$ cat config.mk
export PLATFORM = ihp-sg13g2
export DESIGN_NAME = fifo_readout_arbiter_flat
export DESIGN_NICKNAME = d
export VERILOG_FILES = /design/src/rtl/fifo_readout_arbiter_if.sv /design/src/rtl/fifo_readout_arbiter.sv /design/src/flat_wrapper.sv
export SDC_FILE = /design/constraint.sdc
export NUM_CORES = 1
export LEC_CHECK = 0
export ABC_AREA = 0
export BUFFER_PORTS_ARGS = -buffer_cell sg13g2_buf_2
export CAP_MARGIN = 20
export CORE_MARGIN = 17
export CORE_UTILIZATION = 40
export DETAILED_ROUTE_END_ITERATION = 6
export PLACE_DENSITY = 0.72
export SYNTH_ARGS = -nofsm -noshare
export SYNTH_HDL_FRONTEND = slang
export SYNTH_SLANG_ARGS = --single-unit
$ cat constraint.sdc
create_clock -name BUS_CLK -period 2 [get_ports BUS_CLK]
set_clock_uncertainty 0.1 [all_clocks]
set_input_delay 0.4 -clock BUS_CLK [delete_from_list [all_inputs] [get_ports BUS_CLK]]
set_output_delay 0.4 -clock BUS_CLK [all_outputs]
set_load 0.01 [all_outputs]
$ cat src/rtl/fifo_readout_arbiter_if.sv
// fifo_readout_arbiter_if
//   Bundles the producer side (per-channel FWFT flags, data, read strobes and
//   preempt requests) and the consumer side (single FWFT read port plus grant
//   status) of the readout arbiter.
//   master : the surrounding logic (producers and consumer) that drives the arbiter.
//   slave  : the arbiter itself.
interface fifo_readout_arbiter_if #(
  parameter int NUM_CH     = 4,
  parameter int DATA_WIDTH = 32
);
  localparam int IDW = (NUM_CH > 1) ? $clog2(NUM_CH) : 1;

  logic [NUM_CH-1:0]            CH_ENABLE;
  logic [NUM_CH-1:0]            IN_FIFO_EMPTY;
  logic [NUM_CH*DATA_WIDTH-1:0] IN_FIFO_DATA;
  logic [NUM_CH-1:0]            IN_PREEMPT_REQ;
  logic [NUM_CH-1:0]            IN_FIFO_READ;
  logic                         OUT_FIFO_READ;
  logic                         OUT_FIFO_EMPTY;
  logic [DATA_WIDTH-1:0]        OUT_FIFO_DATA;
  logic                         GRANT_VALID;
  logic [IDW-1:0]               GRANT_ID;

  modport master (
    output CH_ENABLE, IN_FIFO_EMPTY, IN_FIFO_DATA, IN_PREEMPT_REQ, OUT_FIFO_READ,
    input  IN_FIFO_READ, OUT_FIFO_EMPTY, OUT_FIFO_DATA, GRANT_VALID, GRANT_ID
  );

  modport slave (
    input  CH_ENABLE, IN_FIFO_EMPTY, IN_FIFO_DATA, IN_PREEMPT_REQ, OUT_FIFO_READ,
    output IN_FIFO_READ, OUT_FIFO_EMPTY, OUT_FIFO_DATA, GRANT_VALID, GRANT_ID
  );
endinterface

$ cat src/rtl/fifo_readout_arbiter.sv
// fifo_readout_arbiter
//   Round-robin arbiter sharing one FWFT consumer port between NUM_CH FWFT
//   producers. A grant is held for up to MAX_BURST words; a producer raising
//   its preempt request jumps the queue at the next word boundary.
//   Ports:
//     BUS_CLK : single clock, rising edge
//     BUS_RST : synchronous active-high reset
//     bus     : fifo_readout_arbiter_if.slave (producer flags/data/strobes,
//               consumer read/empty/data, GRANT_VALID/GRANT_ID)
//
//   state  | meaning
//   IDLE   | no grant; picks the next candidate (preempting ones first)
//   LOCKED | GRANT_ID owns the consumer port until burst end, drain or preempt
module fifo_readout_arbiter #(
  parameter int NUM_CH     = 4,
  parameter int DATA_WIDTH = 32,
  parameter int MAX_BURST  = 16
) (
  input logic BUS_CLK,
  input logic BUS_RST,
  fifo_readout_arbiter_if.slave bus
);
  localparam int IDW = (NUM_CH > 1) ? $clog2(NUM_CH) : 1;

  typedef enum logic {IDLE, LOCKED} state_t;

  state_t            state;
  logic              grant_valid;
  logic [IDW-1:0]    grant_id;
  logic [IDW-1:0]    last;
  logic [15:0]       burst_cnt;

  logic [NUM_CH-1:0] cand;
  logic [NUM_CH-1:0] pcand;
  logic [NUM_CH-1:0] g_mask;
  logic              g_drained;
  logic              out_empty;
  logic              rd;
  logic              burst_done;
  logic              preempt;
  logic              release_g;

  // First requester after 'from', wrapping; 'from' itself is searched last.
  function automatic logic [IDW-1:0] pick(input logic [NUM_CH-1:0] req,
                                          input logic [IDW-1:0] from);
    logic [IDW-1:0] res;
    logic           found;
    int             idx;
    res   = '0;
    found = 1'b0;
    for (int k = 1; k <= NUM_CH; k++) begin
      idx = (int'(from) + k) % NUM_CH;
      if (!found && req[idx]) begin
        found = 1'b1;
        res   = IDW'(idx);
      end
    end
    return res;
  endfunction

  always_comb begin
    cand   = bus.CH_ENABLE & ~bus.IN_FIFO_EMPTY;
    pcand  = cand & bus.IN_PREEMPT_REQ;
    g_mask = '0;
    g_mask[grant_id] = 1'b1;
    g_drained  = bus.IN_FIFO_EMPTY[grant_id] | ~bus.CH_ENABLE[grant_id];
    // Reset also masks the port so no upstream read can slip through mid-burst.
    out_empty  = BUS_RST | ~grant_valid | g_drained;
    rd         = bus.OUT_FIFO_READ & ~out_empty;
    burst_done = rd & (burst_cnt == 16'(MAX_BURST - 1));
    // Preemption only acts on a word boundary (a read) or when the grant is
    // already dead; a granted channel that is itself preempting keeps its grant.
    preempt    = (|(pcand & ~g_mask)) & ~bus.IN_PREEMPT_REQ[grant_id] & (rd | g_drained);
    release_g  = burst_done | g_drained | preempt;
  end

  assign bus.OUT_FIFO_EMPTY = out_empty;
  assign bus.OUT_FIFO_DATA  = grant_valid ?
                              bus.IN_FIFO_DATA[int'(grant_id)*DATA_WIDTH +: DATA_WIDTH] : '0;
  assign bus.IN_FIFO_READ   = rd ? g_mask : '0;
  assign bus.GRANT_VALID    = grant_valid;
  assign bus.GRANT_ID       = grant_id;

  always_ff @(posedge BUS_CLK) begin
    if (BUS_RST) begin
      state       <= IDLE;
      grant_valid <= 1'b0;
      grant_id    <= '0;
      last        <= IDW'(NUM_CH - 1);
      burst_cnt   <= '0;
    end else begin
      case (state)
        IDLE: begin
          if (|cand) begin
            grant_id    <= (|pcand) ? pick(pcand, last) : pick(cand, last);
            grant_valid <= 1'b1;
            burst_cnt   <= '0;
            state       <= LOCKED;
          end
        end
        LOCKED: begin
          if (rd) burst_cnt <= burst_cnt + 16'd1;
          // Releasing always passes through IDLE, giving one bubble between grants.
          if (release_g) begin
            state       <= IDLE;
            grant_valid <= 1'b0;
            last        <= grant_id;
          end
        end
        default: state <= IDLE;
      endcase
    end
  end
endmodule

$ cat src/flat_wrapper.sv
// flat-port wrapper written by rule: the top's interface ports become plain ports
module fifo_readout_arbiter_flat 
#(
  parameter int NUM_CH     = 4,
  parameter int DATA_WIDTH = 32,
  parameter int MAX_BURST  = 16
)
  (BUS_CLK, BUS_RST, bus_CH_ENABLE, bus_IN_FIFO_EMPTY, bus_IN_FIFO_DATA, bus_IN_PREEMPT_REQ, bus_OUT_FIFO_READ, bus_IN_FIFO_READ, bus_OUT_FIFO_EMPTY, bus_OUT_FIFO_DATA, bus_GRANT_VALID, bus_GRANT_ID);
  fifo_readout_arbiter_if #(.NUM_CH(NUM_CH), .DATA_WIDTH(DATA_WIDTH)) bus_i ();
  input logic BUS_CLK;
  input logic BUS_RST;
  input wire logic [$bits(bus_i.CH_ENABLE)-1:0] bus_CH_ENABLE;
  input wire logic [$bits(bus_i.IN_FIFO_EMPTY)-1:0] bus_IN_FIFO_EMPTY;
  input wire logic [$bits(bus_i.IN_FIFO_DATA)-1:0] bus_IN_FIFO_DATA;
  input wire logic [$bits(bus_i.IN_PREEMPT_REQ)-1:0] bus_IN_PREEMPT_REQ;
  input wire logic [$bits(bus_i.OUT_FIFO_READ)-1:0] bus_OUT_FIFO_READ;
  output wire logic [$bits(bus_i.IN_FIFO_READ)-1:0] bus_IN_FIFO_READ;
  output wire logic [$bits(bus_i.OUT_FIFO_EMPTY)-1:0] bus_OUT_FIFO_EMPTY;
  output wire logic [$bits(bus_i.OUT_FIFO_DATA)-1:0] bus_OUT_FIFO_DATA;
  output wire logic [$bits(bus_i.GRANT_VALID)-1:0] bus_GRANT_VALID;
  output wire logic [$bits(bus_i.GRANT_ID)-1:0] bus_GRANT_ID;
  assign bus_i.CH_ENABLE = bus_CH_ENABLE;
  assign bus_i.IN_FIFO_EMPTY = bus_IN_FIFO_EMPTY;
  assign bus_i.IN_FIFO_DATA = bus_IN_FIFO_DATA;
  assign bus_i.IN_PREEMPT_REQ = bus_IN_PREEMPT_REQ;
  assign bus_i.OUT_FIFO_READ = bus_OUT_FIFO_READ;
  assign bus_IN_FIFO_READ = bus_i.IN_FIFO_READ;
  assign bus_OUT_FIFO_EMPTY = bus_i.OUT_FIFO_EMPTY;
  assign bus_OUT_FIFO_DATA = bus_i.OUT_FIFO_DATA;
  assign bus_GRANT_VALID = bus_i.GRANT_VALID;
  assign bus_GRANT_ID = bus_i.GRANT_ID;
  fifo_readout_arbiter #(.NUM_CH(NUM_CH), .DATA_WIDTH(DATA_WIDTH), .MAX_BURST(MAX_BURST)) u_core (.BUS_CLK(BUS_CLK), .BUS_RST(BUS_RST), .bus(bus_i));
endmodule
======== Word level (Yosys, flattened, before mapping) ========
Index checks and enable logic that the tools add are counted.
storage, ports and cells
  logic and storage cells ................. 145
  input bits .............................. 143
  flip-flop bits (word level) ............. 22
cells by class
  mux-type cells .......................... 76
  add/subtract/negate cells ............... 5
  bitwise logic cells ..................... 24
  eq/ne operators ......................... 4
  $lt $le $gt $ge ......................... 6
  shifts and indexed selects .............. 1
  reduce and logical (&&, ||, !) cells .... 24
operators by type and width
  kind                   count
  $shiftx 128x8->32      1
  $mux 1                 48
  $mux 16                2
  $mux 32                1
  $pmux 16 s2            1
  $bmux 1 s2             11
  $mux 2                 9
  $add 16x1->16 const B  1
  $eq 16x4->1 const B    1
  $lt 3x4->1 const B     4
  $and 4x4->4            3
  $reduce_or 4->1        3
  $not 4->4              2
  $reduce_and 2->1       4
  $reduce_or 2->1        4
  $logic_and 1x1->1      7
  $logic_not 1->1        6
  $or 1x1->1             6
  $not 1->1              5
  $add 2x1->2 const B    2
  $add 2x2->2 const B    2
  $and 1x1->1            4
  $and 1x1->1 const A    4
  $mux 4                 1
  6 further kinds        8

======== Longest topological paths before layout ========
Gate-level depths: netlist of the first run.
  word-level depth ........................ 26
  mapped depth ............................ 7
  mapped depth without buffers ............ 6

======== Worst setup path after synthesis of the first run ========
Ideal clock, no wire load.
  kind .................................... reg2out
  start ................................... register u_core.grant_id[0], in the netlist u_core.bus.GRANT_ID[0]
  end ..................................... output port bus_OUT_FIFO_DATA[26]
  stages on the path, launching flop included .. 6
  required time ........................... 1.500 ns
  buffers on the path ..................... 3
  setup slack ............................. 0.371 ns
  data arrival time ....................... 1.129 ns
  cells stage by stage .................... dfrbpq_1 buf_8 buf_2 buf_1 mux4_1 and2_1
between the ends
  word-level cells in the longest chain between the ends .. 2
RTL lines
  element                 line                        source
  from (decl)             fifo_readout_arbiter.sv:29  logic [IDW-1:0] grant_id;
  from (signal assigned)  fifo_readout_arbiter.sv:95  grant_id <= (|pcand) ? pick(pcand, last) : pick(cand, last);
  $shiftx 128x8->32       fifo_readout_arbiter.sv:79  bus.IN_FIFO_DATA[int'(grant_id)*DATA_WIDTH +: DATA_WIDTH] : '0;
  $mux 32                 fifo_readout_arbiter.sv:78  assign bus.OUT_FIFO_DATA = grant_valid ?
  to (decl)               flat_wrapper.sv:19          output wire logic [$bits(bus_i.OUT_FIFO_DATA)-1:0] bus_OUT_FIFO_DATA;
No other way between the ends.

======== Worst setup path in the final report of the first run ========
  start ................................... register u_core.grant_id[1], in the netlist u_core.bus.GRANT_ID[1]
  end ..................................... output port bus_OUT_FIFO_DATA[16]
The elaborated chain is that of the path after synthesis.

==> results of run 1 <==
-- where the power goes --
part           internal, W  switching, W
Sequential        0.000613     0.0000265
Combinational     0.000456      0.000304
Clock            0.0000953      0.000102
Total              0.00116      0.000432
-- layout make-up --
class | instances | area [µm²] | share of cell area, %
clock buffer | 5 | 72.6 | 1.08
clock inverter | 2 | 10.9 | 0.163
tie | 22 | 160 | 2.38
timing repair buffer | 210 | 1920 | 28.6
inverter | 12 | 68.9 | 1.03
sequential | 22 | 1080 | 16.1
multi-input combinational | 234 | 3390 | 50.6
-- critical path, stage by stage, from the launching register on --
cell and delay (ns):
dfrbpq_1 0.33, buf_1 0.20, buf_1 0.25, mux4_1 0.19, and2_1 0.08, buf_2 0.09
-- stage by stage --
| step | cell area (µm²) | setup WS [ns] |
|---|---|---|
| 2_1_floorplan | 4960 | 0.371 |
| 3_3_place_gp | 6610 | 0.206 |
| 3_5_place_dp | 6610 | 0.184 |
| 4_1_cts | 6700 | 0.161 |
| 5_1_grt | 6700 | 0.0711 |
| 6_report | 6700 | 0.173 |
-- logic make-up (layout without fill, tap and decap cells) --
logic type,after synthesis,after routing
AO/OA/AOI/OAI,38,38
buffers and inverters,39,229
flip-flops,22,22
AND/OR/NAND/NOR,143,143
other,1,22
XOR/XNOR,12,12
multiplexers,41,41
-- sequential cells by signal (all words and copies together), names as in the netlist --
name,flops
u_core.bus.GRANT_ID,2
u_core.state,1
u_core.bus.GRANT_VALID,1
u_core.last,2
u_core.burst_cnt,16
-- metal layers --
layer / vias up / global-route usage, %
Metal1: 1539 / -
Metal2: 1386 / 26.4
Metal3: 83 / 14.5
Metal4: 0 / 0
Metal5: - / 0
-- worst min path at each step --
stage,start,end,slack (ns),cells after the start
2_1_floorplan,u_core.state$_SDFF_PP0_,u_core.state$_SDFF_PP0_,0.19,2
3_3_place_gp,u_core.state$_SDFF_PP0_,u_core.state$_SDFF_PP0_,0.21,2
3_5_place_dp,u_core.state$_SDFF_PP0_,u_core.state$_SDFF_PP0_,0.21,2
4_1_cts,u_core.state$_SDFF_PP0_,u_core.state$_SDFF_PP0_,0.23,2
5_1_grt,u_core.state$_SDFF_PP0_,u_core.state$_SDFF_PP0_,0.25,2
6_report,u_core.state$_SDFF_PP0_,u_core.state$_SDFF_PP0_,0.23,2
-- Yosys cell counts --
master    count  area (µm²)
a21o_1        3        38.1
a21oi_1      12         109
a21oi_2       1        14.5
a221oi_1      6        87.1
a22oi_1       3        32.5
and2_1       38         345
and3_1        6        76.2
and4_1        5        72.6
buf_1        13        94.3
buf_2        10        90.7
buf_4         2        29.0
buf_8         2        47.2
dfrbpq_1     22        1080
inv_1        10        54.4
inv_2         2        14.5
mux2_1        6         109
mux4_1       35        1330
nand2_1      13        94.3
nand2_2       1        10.9
nand2b_1      8        72.6
nand2b_2      4        58.1
nand3_1       4        36.3
nand3b_1      4        50.8
nand4_1       9        98.0
nor2_1       23         167
nor2b_1      10        90.7
nor3_1        5        45.4
nor3_2        1        16.3
nor4_1        5        54.4
nor4_2        1        21.8
o21ai_1      13         118
or2_1         3        27.2
or2_2         1        10.9
or3_1         1        12.7
or3_2         1        14.5
tiehi         1        7.26
xnor2_1       8         116
xor2_1        4        58.1
==> impl_metrics.tcl, run 1 <==
set metrics [dict create \
    via_count 3008 \
    grt_pass1_vias 3019 \
    finalHoldViolCount 0 \
    wl_metal2_um 8460 \
    tap_cells 0 \
    clock_latency_ns 0.19 \
    ys_seq_area_share_pct 22.4 \
    synthDistinctLibCells 38 \
    end_kind "output pin" \
    critPathArrivalTime_ns 1.33 \
    chipWidth_um 144 \
    h-tree-depth 2 \
    instances_no_fill 507 \
    drt_iter0_drc 210 \
    grt_max_degree 9 \
    drv_fanout 0 \
    cts_hold_buf 0 \
    crit_path_end "bus_OUT_FIFO_DATA[16]" \
    grt_remaining_overflow 0 \
    power_density_nw_per_um2 239 \
    final.min_clock_period_ns 1.83 \
    row_count 28 \
    worstRegToRegCells 8 \
    top_layer_used "Metal4" \
    outcome "complete, no violations" \
    post_cts_resize_count 0 \
    slew_headroom_pct 88.9 \
    wl_per_cell_um 30.5 \
    layout_commonest_cell "buf_2" \
    dr.pass1.iters 4 \
    rrSetupSlack_ns 0.37 \
    synth_compound_area_share_pct 8.30 \
    synth_comb_area_leader "multiplexers" \
    die_h_um 144 \
    dp_hpwl_um 13800 \
    cp_max_fo 8 \
    synthCells 296 \
    wl_metal3_um 6550 \
    clk_pin_slew_ns 0.05 \
    synth_xor_area_share_pct 3.62 \
    ir_drop_v 0.00353 \
    cts_tree "done" \
    regToRegStartpoint "u_core.bus.GRANT_ID[0]$_SDFFE_PP0P_" \
    worstSetupPathType "reg -> out" \
    leakage_nw 337 \
    finalSetupTns_ns 0 \
    fillers 672 \
    ioPinCount 183 \
    grt_pass1_wl_um 22600 \
    antenna_cells 0 \
    cap_violations 0 \
    yosys.area_share.simple_pct 28.6 \
    tightest_slew_ns 0.279 \
    antenna_found_initial 0 \
    start_kind "register" \
    yosys_warnings 1 \
    io_buffers 182 \
    placed_cells 500 \
    setup_viol 0 \
    wl_um 15500 \
    die_area_um2 20600 \
    p_total_w 0.00160 \
    nets 650 \
    area_delta_synth_final_pct 39.3 \
    fin_util_pct 58.1 \
    avgSynthCellArea_um2 16.2 \
    crit_start "u_core.bus.GRANT_ID[1]$_SDFFE_PP0P_" \
    clockRootBuffer "buf_4" \
    drive_gt1_share_pct 40.6 \
    final_max_slew_viol_count 0 \
    cts_sinks 22 \
    avgViaCountPerCell 5.93 \
    fmax_ghz 0.547 \
    ant_nets 0 \
    required_ns 1.50 \
    final_cell_mix "buf_2 (185), and2_1 (38), mux4_1 (35)" \
    hold_class "reg -> reg" \
    cts_setup_buffers 0 \
    reg2reg_to "u_core.last[0]$_SDFFE_PP1P_" \
    gp_congestion 0.486 \
    period_share_pct 91.3 \
    rsz0062_at_grt "false" \
    ys_ff_latch 22 \
    drc 0 \
    synthMuxAreaShare_pct 30.0 \
    holdWs_ns 0.234 \
    core_area_um2 11500 \
    start_util_pct 41.7 \
    wl_metal4_um 444 \
    grt.total_usage_pct 9.87 \
    synth_area_um2 4810 \
    cts_buffer_depth 2 \
    cts_buffers 5 \
]
No activity file was read; power rests on OpenSTA's default activity.
==> inputs of run 2 (changes only) <==
--- a/config.mk
+++ b/config.mk
@@ -6,6 +6,7 @@
 export NUM_CORES = 1
 export LEC_CHECK = 0
 export ABC_AREA = 0
+export ABC_CLOCK_PERIOD_IN_PS = 2050
 export BUFFER_PORTS_ARGS = -buffer_cell sg13g2_buf_2
 export CAP_MARGIN = 20
 export CORE_MARGIN = 17
==> constraint.sdc (replaced) <==
create_clock -name BUS_CLK -period 2.05 [get_ports BUS_CLK]
set_clock_uncertainty 0.1 [all_clocks]
set_input_delay 0.41 -clock BUS_CLK [delete_from_list [all_inputs] [get_ports BUS_CLK]]
set_output_delay 0.41 -clock BUS_CLK [all_outputs]
set_load 0.01 [all_outputs]
==> run 2 against run 1 <==
  * Highest routed layer unchanged
  * Critical endpoint is now bus_IN_FIFO_READ[2]
  * Critical path type unchanged
  * Cell count decreased by 0.39%
  * Die area unchanged
  * Worst hold slack got worse by 0.0077 ns
  * Non-clock buffer count decreased by 2
  * Sequential share of layout area increased by 0.17 points
  * Core utilization decreased by 0.60 points
  * Largest power group unchanged
  * Via count increased by 1.8%
==> impl_metrics.tcl, run 2 (synthesis results as in run 1) <==
set metrics [dict create \
    post_cts_resize_count 0 \
    finalSetupTns_ns 0 \
    fin_area_um2 6630 \
    placed_area_um2 6540 \
    row_count 28 \
    nets 648 \
    grt_pass1_wl_um 22400 \
    cts_buffers 5 \
    drc 0 \
    grt_pass1_vias 3016 \
    start_util_pct 41.7 \
    dr.pass1.iters 4 \
    clk_pin_slew_ns 0.05 \
    clock_latency_ns 0.20 \
    grt_max_degree 9 \
    area_delta_synth_final_pct 37.9 \
    largest_reg_flops 16 \
    ant_nets 0 \
    drive_gt1_share_pct 40.2 \
    die_h_um 144 \
    finalHoldViolCount 0 \
    ir_drop_v 0.00268 \
    cts_tree "done" \
    avgViaCountPerCell 6.06 \
    wl_per_cell_um 31.1 \
    path_buf_inv 2 \
    die_area_um2 20600 \
    cp_slowest_cell "dfrbpq_1" \
    slew_headroom_pct 87.2 \
    cp_max_fo 8 \
    p_total_w 0.00154 \
    final.min_clock_period_ns 1.86 \
    period_share_pct 90.7 \
    fin_util_pct 57.5 \
    tap_cells 0 \
    cap_violations 0 \
    h-tree-depth 2 \
    top_register "u_core.burst_cnt" \
    crit_chain "buf_1 > mux4_1 > or2_2 > nor3_1 > buf_2" \
    outcome "complete, no violations" \
    dp_slack_ns 0.222 \
    ioPinCount 183 \
    gp_congestion 0.488 \
    drv_fanout 0 \
    final_cell_mix "buf_2 (186), and2_1 (38), mux4_1 (35)" \
    fmax_ghz 0.538 \
    rsz0062_at_grt "false" \
    clockRootBuffer "buf_4" \
    final_max_slew_viol_count 0 \
    hold_class "reg -> reg" \
    dp_hpwl_um 13800 \
    fin_ws_ns 0.191 \
    antenna_cells 0 \
    fillers 647 \
    core_area_um2 11500 \
    cts_hold_buf 0 \
    grt_remaining_overflow 0 \
    leakage_nw 346 \
    io_buffers 182 \
    setup_viol 0 \
    end_kind "output pin" \
    grt.total_usage_pct 10.0 \
    tightest_slew_ns 0.322 \
    cts_buffer_depth 2 \
    max_stage_delay_ns 0.32 \
    cts_sinks 22 \
    via_count 3062 \
    drt_iter0_drc 199 \
    chipWidth_um 144 \
    wl_um 15700 \
    start_kind "register" \
    power_density_nw_per_um2 233 \
    antenna_found_initial 0 \
    critPathArrivalTime_ns 1.35 \
    required_ns 1.54 \
    worstSetupPathType "reg -> out" \
    layout_commonest_cell "buf_2" \
    cpLargestDelayFamily "flip-flops" \
    cts_setup_buffers 0 \
]
## run 2: tightest hold or removal path, stage by stage, from the launching register on
cell and delay, ns:
dfrbpq_1 0.19, nor2_1 0.06, nor3_1 0.04
## run 2: layer usage
metal	track usage, %	wire, µm	vias to the layer above
Metal4	0.0227	472	0
Metal5	0	0	-
Metal1	-	-	1535
Metal2	26.9	8560	1439
Metal3	14.6	6670	88
## run 2: through the flow
stage / hold WS, ns / std cells
after CTS: 0.225 / 505
after global routing: 0.246 / 505
after floorplan: 0.194 / 317
after detailed placement: 0.211 / 498
after global placement: 0.215 / 498
final: 0.226 / 505
## run 2: layout make-up
| class | count | area (µm²) | share of cell area [%] |
|---|---|---|---|
| Multi-Input combinational cell | 234 | 3390 | 51.2 |
| Timing Repair Buffer | 208 | 1850 | 27.9 |
| Sequential cell | 22 | 1080 | 16.3 |
| Tie cell | 22 | 160 | 2.41 |
| Clock buffer | 5 | 72.6 | 1.09 |
| Inverter | 12 | 68.9 | 1.04 |
| Clock inverter | 2 | 10.9 | 0.164 |
## run 2: path summary, 6_finish.rpt
check,end,slack [ns],start,cells past startpoint
setup / recovery,bus_IN_FIFO_READ[2],0.19,u_core.bus.GRANT_ID[0]$_SDFFE_PP0P_,5
hold / removal,u_core.state$_SDFF_PP0_,0.23,u_core.state$_SDFF_PP0_,2
setup reg to reg,u_core.burst_cnt[12]$_SDFFE_PP0P_,0.40,u_core.bus.GRANT_ID[0]$_SDFFE_PP0P_,6
hold reg to reg,u_core.state$_SDFF_PP0_,0.23,u_core.state$_SDFF_PP0_,2
## run 2: power breakdown
group	switching (W)	internal [W]
logic	0.000295	0.000432
registers	0.0000243	0.000599
clock network	0.0000985	0.0000929
total	0.000417	0.00112
